## src/rtl/alaw_expander_pipe.sv

```systemverilog
// alaw_expander_pipe: 3-stage pipelined compressed-code to linear expander
// with channel tag passthrough, valid/ready backpressure and symmetric
// saturation. Define SAT_COUNT_EN to add the 16-bit saturation event counter
// port sat_count.
module alaw_expander_pipe #(
   parameter int unsigned IN_W    = 15,
   parameter int unsigned EXP_W   = 7,
   parameter int unsigned OUT_W   = 24,
   parameter int unsigned BIAS_SH = 4,
   parameter int unsigned CHAN_W  = 2
) (
   input  logic              clk,
   input  logic              reset,
   input  logic              in_valid,
   output logic              in_ready,
   input  logic [IN_W-1:0]   in_code,
   input  logic [CHAN_W-1:0] in_chan,
   output logic              out_valid,
   input  logic              out_ready,
   output logic [OUT_W-1:0]  out_data,
   output logic [CHAN_W-1:0] out_chan,
   output logic              out_sat
`ifdef SAT_COUNT_EN
   ,
   output logic [15:0]       sat_count
`endif
);

   localparam int unsigned MANT_W = IN_W - EXP_W;
   localparam int unsigned PW     = OUT_W + MANT_W + 2;
   localparam logic [PW-1:0] ONE_P = PW'(1);
   localparam logic [PW-1:0] MAX_P = (ONE_P << (OUT_W - 1)) - ONE_P;

   logic              stall;

   logic              s1_valid_q, s1_valid_d;
   logic              s1_sign_q,  s1_sign_d;
   logic [EXP_W-1:0]  s1_exp_q,   s1_exp_d;
   logic [MANT_W-1:0] s1_mant_q,  s1_mant_d;
   logic [CHAN_W-1:0] s1_chan_q,  s1_chan_d;
   logic [IN_W-1:0]   mag;

   logic              s2_valid_q, s2_valid_d;
   logic              s2_sign_q,  s2_sign_d;
   logic              s2_ovf_q,   s2_ovf_d;
   logic [PW-1:0]     s2_prod_q,  s2_prod_d;
   logic [PW-1:0]     s2_bias_q,  s2_bias_d;
   logic [CHAN_W-1:0] s2_chan_q,  s2_chan_d;
   logic [PW-1:0]     step;

   logic              out_valid_q, out_valid_d;
   logic [OUT_W-1:0]  out_data_q,  out_data_d;
   logic [CHAN_W-1:0] out_chan_q,  out_chan_d;
   logic              out_sat_q,   out_sat_d;
   logic [PW-1:0]     sum;
   logic              sat;
   logic [OUT_W-1:0]  mag_o;

   assign stall     = out_valid_q && !out_ready;
   assign in_ready  = !stall;
   assign out_valid = out_valid_q;
   assign out_data  = out_data_q;
   assign out_chan  = out_chan_q;
   assign out_sat   = out_sat_q;

   // Next-state for all three stages: sign/magnitude split, step/bias products, sum and saturate.
   always_comb begin
      mag        = in_code[IN_W-1] ? (~in_code + IN_W'(1)) : in_code;
      s1_valid_d = in_valid && in_ready;
      s1_sign_d  = in_code[IN_W-1];
      s1_exp_d   = mag[EXP_W-1:0];
      s1_mant_d  = mag[IN_W-1:EXP_W];
      s1_chan_d  = in_chan;

      // Exponents this large overflow regardless of mantissa, so the products
      // are zeroed rather than computed at an unbounded width.
      s2_ovf_d   = (32'(s1_exp_q) + BIAS_SH + MANT_W + 1) >= (OUT_W + MANT_W + 2);
      step       = (s1_exp_q == '0) ? PW'(2) : (ONE_P << s1_exp_q);
      s2_prod_d  = s2_ovf_d ? '0 : step * (PW'(s1_mant_q) + ONE_P);
      s2_bias_d  = s2_ovf_d ? '0 : ((ONE_P << BIAS_SH) << s1_exp_q);
      s2_valid_d = s1_valid_q;
      s2_sign_d  = s1_sign_q;
      s2_chan_d  = s1_chan_q;

      sum         = s2_prod_q + s2_bias_q;
      sat         = s2_ovf_q || (sum > MAX_P);
      mag_o       = sat ? MAX_P[OUT_W-1:0] : sum[OUT_W-1:0];
      out_data_d  = s2_sign_q ? ('0 - mag_o) : mag_o;
      out_sat_d   = sat;
      out_chan_d  = s2_chan_q;
      out_valid_d = s2_valid_q;
   end

   // Pipeline registers: cleared by reset, frozen as a whole while stalled.
   always_ff @(posedge clk) begin
      if (reset) begin
         s1_valid_q  <= 1'b0;
         s1_sign_q   <= 1'b0;
         s1_exp_q    <= '0;
         s1_mant_q   <= '0;
         s1_chan_q   <= '0;
         s2_valid_q  <= 1'b0;
         s2_sign_q   <= 1'b0;
         s2_ovf_q    <= 1'b0;
         s2_prod_q   <= '0;
         s2_bias_q   <= '0;
         s2_chan_q   <= '0;
         out_valid_q <= 1'b0;
         out_data_q  <= '0;
         out_chan_q  <= '0;
         out_sat_q   <= 1'b0;
      end else if (!stall) begin
         s1_valid_q  <= s1_valid_d;
         s1_sign_q   <= s1_sign_d;
         s1_exp_q    <= s1_exp_d;
         s1_mant_q   <= s1_mant_d;
         s1_chan_q   <= s1_chan_d;
         s2_valid_q  <= s2_valid_d;
         s2_sign_q   <= s2_sign_d;
         s2_ovf_q    <= s2_ovf_d;
         s2_prod_q   <= s2_prod_d;
         s2_bias_q   <= s2_bias_d;
         s2_chan_q   <= s2_chan_d;
         out_valid_q <= out_valid_d;
         out_data_q  <= out_data_d;
         out_chan_q  <= out_chan_d;
         out_sat_q   <= out_sat_d;
      end
   end

`ifdef SAT_COUNT_EN
   logic [15:0] sat_count_q, sat_count_d;

   assign sat_count = sat_count_q;

   // Count saturated output transfers, sticking at all-ones.
   always_comb begin
      sat_count_d = sat_count_q;
      if (out_valid_q && out_ready && out_sat_q && (sat_count_q != '1))
         sat_count_d = sat_count_q + 16'd1;
   end

   // Saturation counter register.
   always_ff @(posedge clk) begin
      if (reset) sat_count_q <= '0;
      else       sat_count_q <= sat_count_d;
   end
`endif

endmodule

```

## config.mk

```make
export PLATFORM = ihp-sg13g2
export DESIGN_NAME = alaw_expander_pipe
export DESIGN_NICKNAME = d
export VERILOG_FILES = /design/src/rtl/alaw_expander_pipe.sv
export SDC_FILE = /design/constraint.sdc
export NUM_CORES = 1
export LEC_CHECK = 0
export BUFFER_PORTS_ARGS = -buffer_cell sg13g2_buf_2
export CELL_PAD_IN_SITES_DETAIL_PLACEMENT = 1
export CELL_PAD_IN_SITES_GLOBAL_PLACEMENT = 2
export CORE_ASPECT_RATIO = 1.4
export CORE_MARGIN = 20
export CORE_UTILIZATION = 36
export CTS_BUF_LIST = sg13g2_buf_4 sg13g2_buf_8
export CTS_CLUSTER_DIAMETER = 80
export DETAILED_ROUTE_END_ITERATION = 6
export MAX_ROUTING_LAYER = Metal4
export PLACE_DENSITY = 0.92
export REMOVE_ABC_BUFFERS = 1
export SLEW_MARGIN = 20
export SYNTH_ARGS = -nofsm -noshare
export SYNTH_HDL_FRONTEND = slang
export SYNTH_SLANG_ARGS = --single-unit
export TNS_END_PERCENT = 10
```

## constraint.sdc

```tcl
create_clock -name clk -period 2.4 [get_ports clk]
set_clock_uncertainty 0.2 [all_clocks]
set_input_delay 0.12 -clock clk [delete_from_list [all_inputs] [get_ports clk]]
set_output_delay 0.12 -clock clk [all_outputs]
set_load 0.02 [all_outputs]
```

Yosys cells after proc, flatten, opt, wreduce, memory -nomap -nowiden
Index checks and enable logic that the tools add are counted.
Cells by class
  $add $sub $neg: 7
  bitwise operators: 1
  shift-type cells: 2
  $lt $le $gt $ge: 2
  multiply operators: 1
  mux-type cells: 6
  reductions and logical operators: 6
Operators with widths (number)
  2-to-1 mux 34 bit: 3
  2-to-1 mux 24 bit: 2
  adder 34 bit: 1
  > comparator 34 x 23 -> 1 bit, second input constant: 1
  multiplier 34 x 9 -> 34 bit: 1
  << shifter 1 x 7 -> 34 bit, first input constant: 1
  << shifter 5 x 7 -> 34 bit, first input constant: 1
  subtractor 1 x 24 -> 24 bit, first input constant: 1
  adder 15 x 1 -> 15 bit, second input constant: 1
  2-to-1 mux 15 bit: 1
  NOT 15 bit: 1
  adder 9 x 1 -> 10 bit, second input constant: 1
  >= comparator 10 x 6 -> 1 bit, second input constant: 1
  adder 8 x 1 -> 9 bit, second input constant: 1
  adder 8 x 4 -> 9 bit, second input constant: 1
  adder 7 x 3 -> 8 bit, second input constant: 1
  zero test 7 bit: 1
  logical AND 1 bit: 2
  zero test 1 bit: 2
  logical OR 1 bit: 1
Word-level totals
  output and inout bits: 29
  logic and storage cells: 40
  register bits: 120
  input bits: 21

Logic depth before layout (Yosys ltp)
  depth in word-level cells: 6
  depth in mapped cells: 16
  depth with buffers taken out: 11

Least setup slack after synthesis
No wires, ideal clock.
  path kind: reg-to-reg
  start point: reg s2_bias_q[5]
  end point: reg out_data_q[22], in the netlist out_data[22]
  required time: 2.073 ns
  data arrival time: 1.974 ns
  period minus slack after synthesis: 2.301 ns
  buffers on the path: 2
  cell stages (with the launch flop): 14
  path slack: 0.099 ns
  setup time: 0.127 ns
  cells stage by stage: dfrbpq_1 xnor2_1 mux2_2 and4_1 nand3b_1 a221oi_1 and4_1 buf_8 nand3_1 buf_4 or4_1 nor4_2 or4_1 nand3_1
Between the ends
  cells in the longest elaborated chain, start to end: 6
Ends and longest elaborated chain
  from (decl): RTL line 47  | logic [PW-1:0] s2_bias_q, s2_bias_d;
  from (signal assigned): RTL line 122  | s2_bias_q <= s2_bias_d;
  adder 34 bit (*): RTL line 85  | sum = s2_prod_q + s2_bias_q;
  > comparator 34 x 23 -> 1 bit: RTL line 86  | sat = s2_ovf_q || (sum > MAX_P);
  logical OR 1 bit: RTL line 86
  2-to-1 mux 24 bit (*): RTL line 87  | mag_o = sat ? MAX_P[OUT_W-1:0] : sum[OUT_W-1:0];
  subtractor 1 x 24 -> 24 bit: RTL line 88  | out_data_d = s2_sign_q ? ('0 - mag_o) : mag_o;
  2-to-1 mux 24 bit (*): RTL line 88
  to (signal assigned): RTL line 125  | out_data_q <= out_data_d;
  to (decl): RTL line 52  | logic [OUT_W-1:0] out_data_q, out_data_d;
Every way passes the cells marked *; elsewhere a longest branch is shown, timed or not.
A chain may end at the register's enable or synchronous reset.

Worst setup path after layout
  start point: reg s2_prod_q[5]
  end point: reg out_data_q[22], in the netlist out_data[22]
Between the ends
  cells in the longest elaborated chain, start to end: 6
Ends and longest elaborated chain
  from (decl): RTL line 46  | logic [PW-1:0] s2_prod_q, s2_prod_d;
  from (signal assigned): RTL line 121  | s2_prod_q <= s2_prod_d;
  adder 34 bit (*): RTL line 85
  > comparator 34 x 23 -> 1 bit: RTL line 86
  logical OR 1 bit: RTL line 86
  2-to-1 mux 24 bit (*): RTL line 87
  subtractor 1 x 24 -> 24 bit: RTL line 88
  2-to-1 mux 24 bit (*): RTL line 88
Marked as above.

==> results.txt <==
The wire length per cell after detailed routing is ~25 um. The multi-input combinational cells in the finished layout cover a total of 8252 um2. The overall routing resource usage is 0.1113. The kind of path behind the tightest hold check is in -> reg. The finished layout holds 1360 standard cells, fillers aside. The number of fill cells in the layout is just under 3000. Clock tree synthesis found a total of 101 sinks. The final number of max-transition violations was 0.

The leading area contributor after synthesis is sg13g2_dfrbpq_1. The number of max-capacitance violations reported came out at 0. No sink is reached through more buffers than the 2 on the longest clock path.

The tree is rooted in a sg13g2_buf_8. The starting DRC count in detailed routing is 441. The proportion of netlist area held by the largest area contributor came out at 0.3498. The max-slew headroom at the worst pin came out at 0.8360. Sorting the synthesized cells by area gives the leading types as sg13g2_dfrbpq_1 35%, sg13g2_nor2_1 7.3%, sg13g2_a21oi_1 7.2%. The design area is 16700 um2. At the pin with the least slew margin, the transition time is 0.4112 ns. The category of the worst setup path launch point is a flip-flop. The detail route stage leaves a number of antenna-violating nets equal to 0. The max-fanout violation count was 1. The total via count after detailed routing is 8447. After clock tree synthesis, the clock-pin slew on the worst setup and hold paths is around 0.040 ns. The number of antenna violations at the first check in global routing came out at 0.

The number of tap cells added at floorplan came out at 0. The sequential cell area fraction in the yosys report is 0.3498. In the routed design, unresolved DRC markers number 0. Measured on the finished design, the core utilization comes to 0.4335. The count of boundary I/O pins is 50. The overall die area came out at 56990 um2. The H-tree depth is 4. The total congestion overflow came out at 0. Dividing the final minimum period by the clock period gives 0.9982. The flow ran to the end, but the final reports show violations.

The slowest library cell on the worst path is sg13g2_a221oi_1. Timing would allow up to 417.4 MHz. The clock reaches the later pin of the worst-skew pair after 0.24 ns. The number of global-route vias before repair is 8569.

At the end of routability-driven placement, the weighted congestion stood at approximately 0.6. The biggest cell delay along the critical path is 0.26 ns. STA classifies the critical path endpoint as a flip-flop. TritonCTS built the clock tree.

The number of flip-flops and latches in the synthesized netlist came out at 101. During placement, the flow inserted port buffers numbering slightly below 50. The final count of negative-setup-slack endpoints is 0. The share of layout cells above drive strength 1 came out at 0.06985.

The area growth from synthesis to layout came out at 18.00%. The chip height came out at 274.6 um. Walking the worst path, the cells encountered are a22oi_1 > o21ai_1 > buf_2 > buf_2 > a221oi_1 > buf_2 > o21ai_1 > nand4_1 > and4_1 > nand3_1 > buf_4 > or4_1 > nor4_2 > buf_1 > o21ai_1 > nand3_1.

In this run the core area contains between 60 and 70 standard-cell rows. The worst setup path is of the reg -> reg kind. The detailed-routing iteration count for the pre-antenna-repair pass came out at 5. The global-route wire length before repair is 54570 um. Setup repair after global routing could not meet its margin everywhere. The number of diodes came out at 0. The largest voltage drop on the vdd net is 0.006923 V. The worst path in the final design needs a cycle of around 2.4 ns, including I/O delays and setup. The post-detailed-routing wire length came out at 34070 um. Once placement finished, the instance area stood at 15820 um2. Entering global routing, the biggest net connects 17 pins.

In the routed layout, each cell is associated on average with a via count of 6.211. The initial utilization of the core area, before any placement, comes to 0.3673. The peak fanout along the critical path came out at 5. The final layout net count is ~1400. For this run, the number of Yosys warnings is 1.

The post-synthesis instance area came out at about 14000 um2. The arrival time of data at the critical path endpoint came out at 2.32 ns. The final reports fail on max-fanout violations. At the worst endpoint, the required time is 2.32 ns. Counting every instance in the synthesized netlist gives 1087.

The number of endpoints with negative hold slack in the final report came out at 0. The count of cell types in the netlist came out at 34. Clock tree synthesis inserted a total of 17 buffers. For this design the static power due to leakage is 1.293 uW.

The overall die width is between 200 and 250 um. Dividing total power by cell area gives a power density of 253.3 nW/um2. The sequential cell area in the final layout is 4948 um2. The synthesized area per cell came out at 13.02 um2. The core box area is 38520 um2. The half-perimeter wire length after detailed placement came out at 27350 um.

The number of cells in the design after placement came out at 1306.
sequential cells by signal, summed over array words and instances, names as in the netlist:
register	flops
s1_valid_q	1
out_valid_d	1
s1_exp_q	7
s1_sign_q	1
out_data	24
out_valid	1
s2_sign_q	1
s2_prod_q	28
s2_ovf_q	1
out_chan_d	2
s2_bias_q	21
s1_chan_q	2
s1_mant_q	8
out_sat	1
out_chan	2
stage by stage:
| step | power [uW] | setup WS (ns) | setup TNS (ns) | hold WS, ns |
|---|---|---|---|---|
| global placement | 3219 | 0.1087 | 0 | 0.08166 |
| detailed placement | 3235 | 0.02176 | 0 | 0.08397 |
| global route | 4432 | -0.1595 | -0.7257 | 0.08027 |
| floorplan | 2940 | -2.368 | -185.46 | -0.02728 |
| CTS | 4252 | 0.01012 | 0 | 0.06933 |
| finish | 4229 | 0.004377 | 0 | 0.08779 |
placed cells by master (no fill, tap or decap), types with 41 or more instances in the layout:
cell | netlist | routed
sg13g2_nand2_1 | 119 | 119
sg13g2_tiehi | 1 | 101
sg13g2_dfrbpq_1 | 101 | 101
sg13g2_o21ai_1 | 94 | 94
sg13g2_nor2_1 | 143 | 143
sg13g2_a21oi_1 | 113 | 112
sg13g2_buf_2 | 3 | 65
sg13g2_a22oi_1 | 50 | 50
sg13g2_a221oi_1 | 41 | 41
sg13g2_buf_1 | 102 | 166
area by class of cell:
class,instances,area share
clock inverters,11,0.003586
repair buffers,254,0.1298
tie cells,101,0.04390
multi-input cells,851,0.4942
flip-flops and latches,101,0.2963
clock buffers,17,0.02402
inverters,25,0.008150
critical path: cells and delay by family, from the launching register on:
kind                   cells  cell delay [ns]
AO/OA/AOI/OAI              5             0.59
buffers and inverters      5             0.58
flip-flops                 1             0.21
AND/OR/NAND/NOR            6             0.69
metal layers:
| metal | vias up | wire [um] | track usage |
|---|---|---|---|
| Metal1 | 4327 | - | - |
| Metal2 | 3845 | 18430 | 0.2172 |
| Metal3 | 275 | 13490 | 0.1130 |
| Metal4 | 0 | 2152 | 0.003127 |
| Metal5 | - | 0 | - |
Yosys cell counts:
cell and instances:
sg13g2_nor2_1 143, sg13g2_a21o_1 19, sg13g2_dfrbpq_1 101, sg13g2_xnor2_1 40
sg13g2_a21oi_2 2, sg13g2_or2_1 17, sg13g2_and2_1 23, sg13g2_mux2_2 1
sg13g2_tiehi 1, sg13g2_nor4_2 2, sg13g2_nand3_1 37, sg13g2_or4_1 5
sg13g2_nand2_1 119, sg13g2_and4_1 4, sg13g2_and3_1 5, sg13g2_nand2b_1 19
sg13g2_buf_2 3, sg13g2_xor2_1 19, sg13g2_buf_8 1, sg13g2_nand3b_1 3
sg13g2_a22oi_1 50, sg13g2_o21ai_1 94, sg13g2_buf_1 102, sg13g2_buf_4 3
sg13g2_nand4_1 14, sg13g2_a21oi_1 113, sg13g2_or3_1 6, sg13g2_nor2b_1 14
sg13g2_mux2_1 7, sg13g2_a221oi_1 41, sg13g2_nor3_1 39, sg13g2_nor3_2 2
sg13g2_nor4_1 13, sg13g2_inv_1 25
power by group:
group / switching [uW] / internal (uW)
sequential: 48.3 / 2410
combinational: 479 / 306
clock: 451 / 531
logic make-up after synthesis:
family | after synthesis | share of synthesized area
other | 1 | 0.0005130
muxes | 8 | 0.01039
DFF | 101 | 0.3498
buffers and inverters | 134 | 0.06862
xor gates and xnor gates | 59 | 0.06054
AOI/OAI and AO/OA | 319 | 0.2323
and+or+nand+nor | 465 | 0.2779
worst paths after layout:
kind | endpoint | cells past startpoint | slack, ns | startpoint
worst max-delay path | out_data[22] | 16 | 0.004 | s2_prod_q[5]
worst min-delay path | out_chan[1] | 5 | 0.09 | out_ready
worst max register to register | out_data[22] | 16 | 0.004 | s2_prod_q[5]
worst min register to register | out_data[18] | 2 | 0.09 | out_data[18]
repair_timing:
action / 4_1_cts / 5_1_grt
endpoints found under the setup margin: 0 / 9
gates resized for setup: 0 / 7
hold buffers: 21 / 0
setup buffers: 0 / 5
endpoints found under the hold margin: 21 / 0
Power figures use the tool's default switching activity.
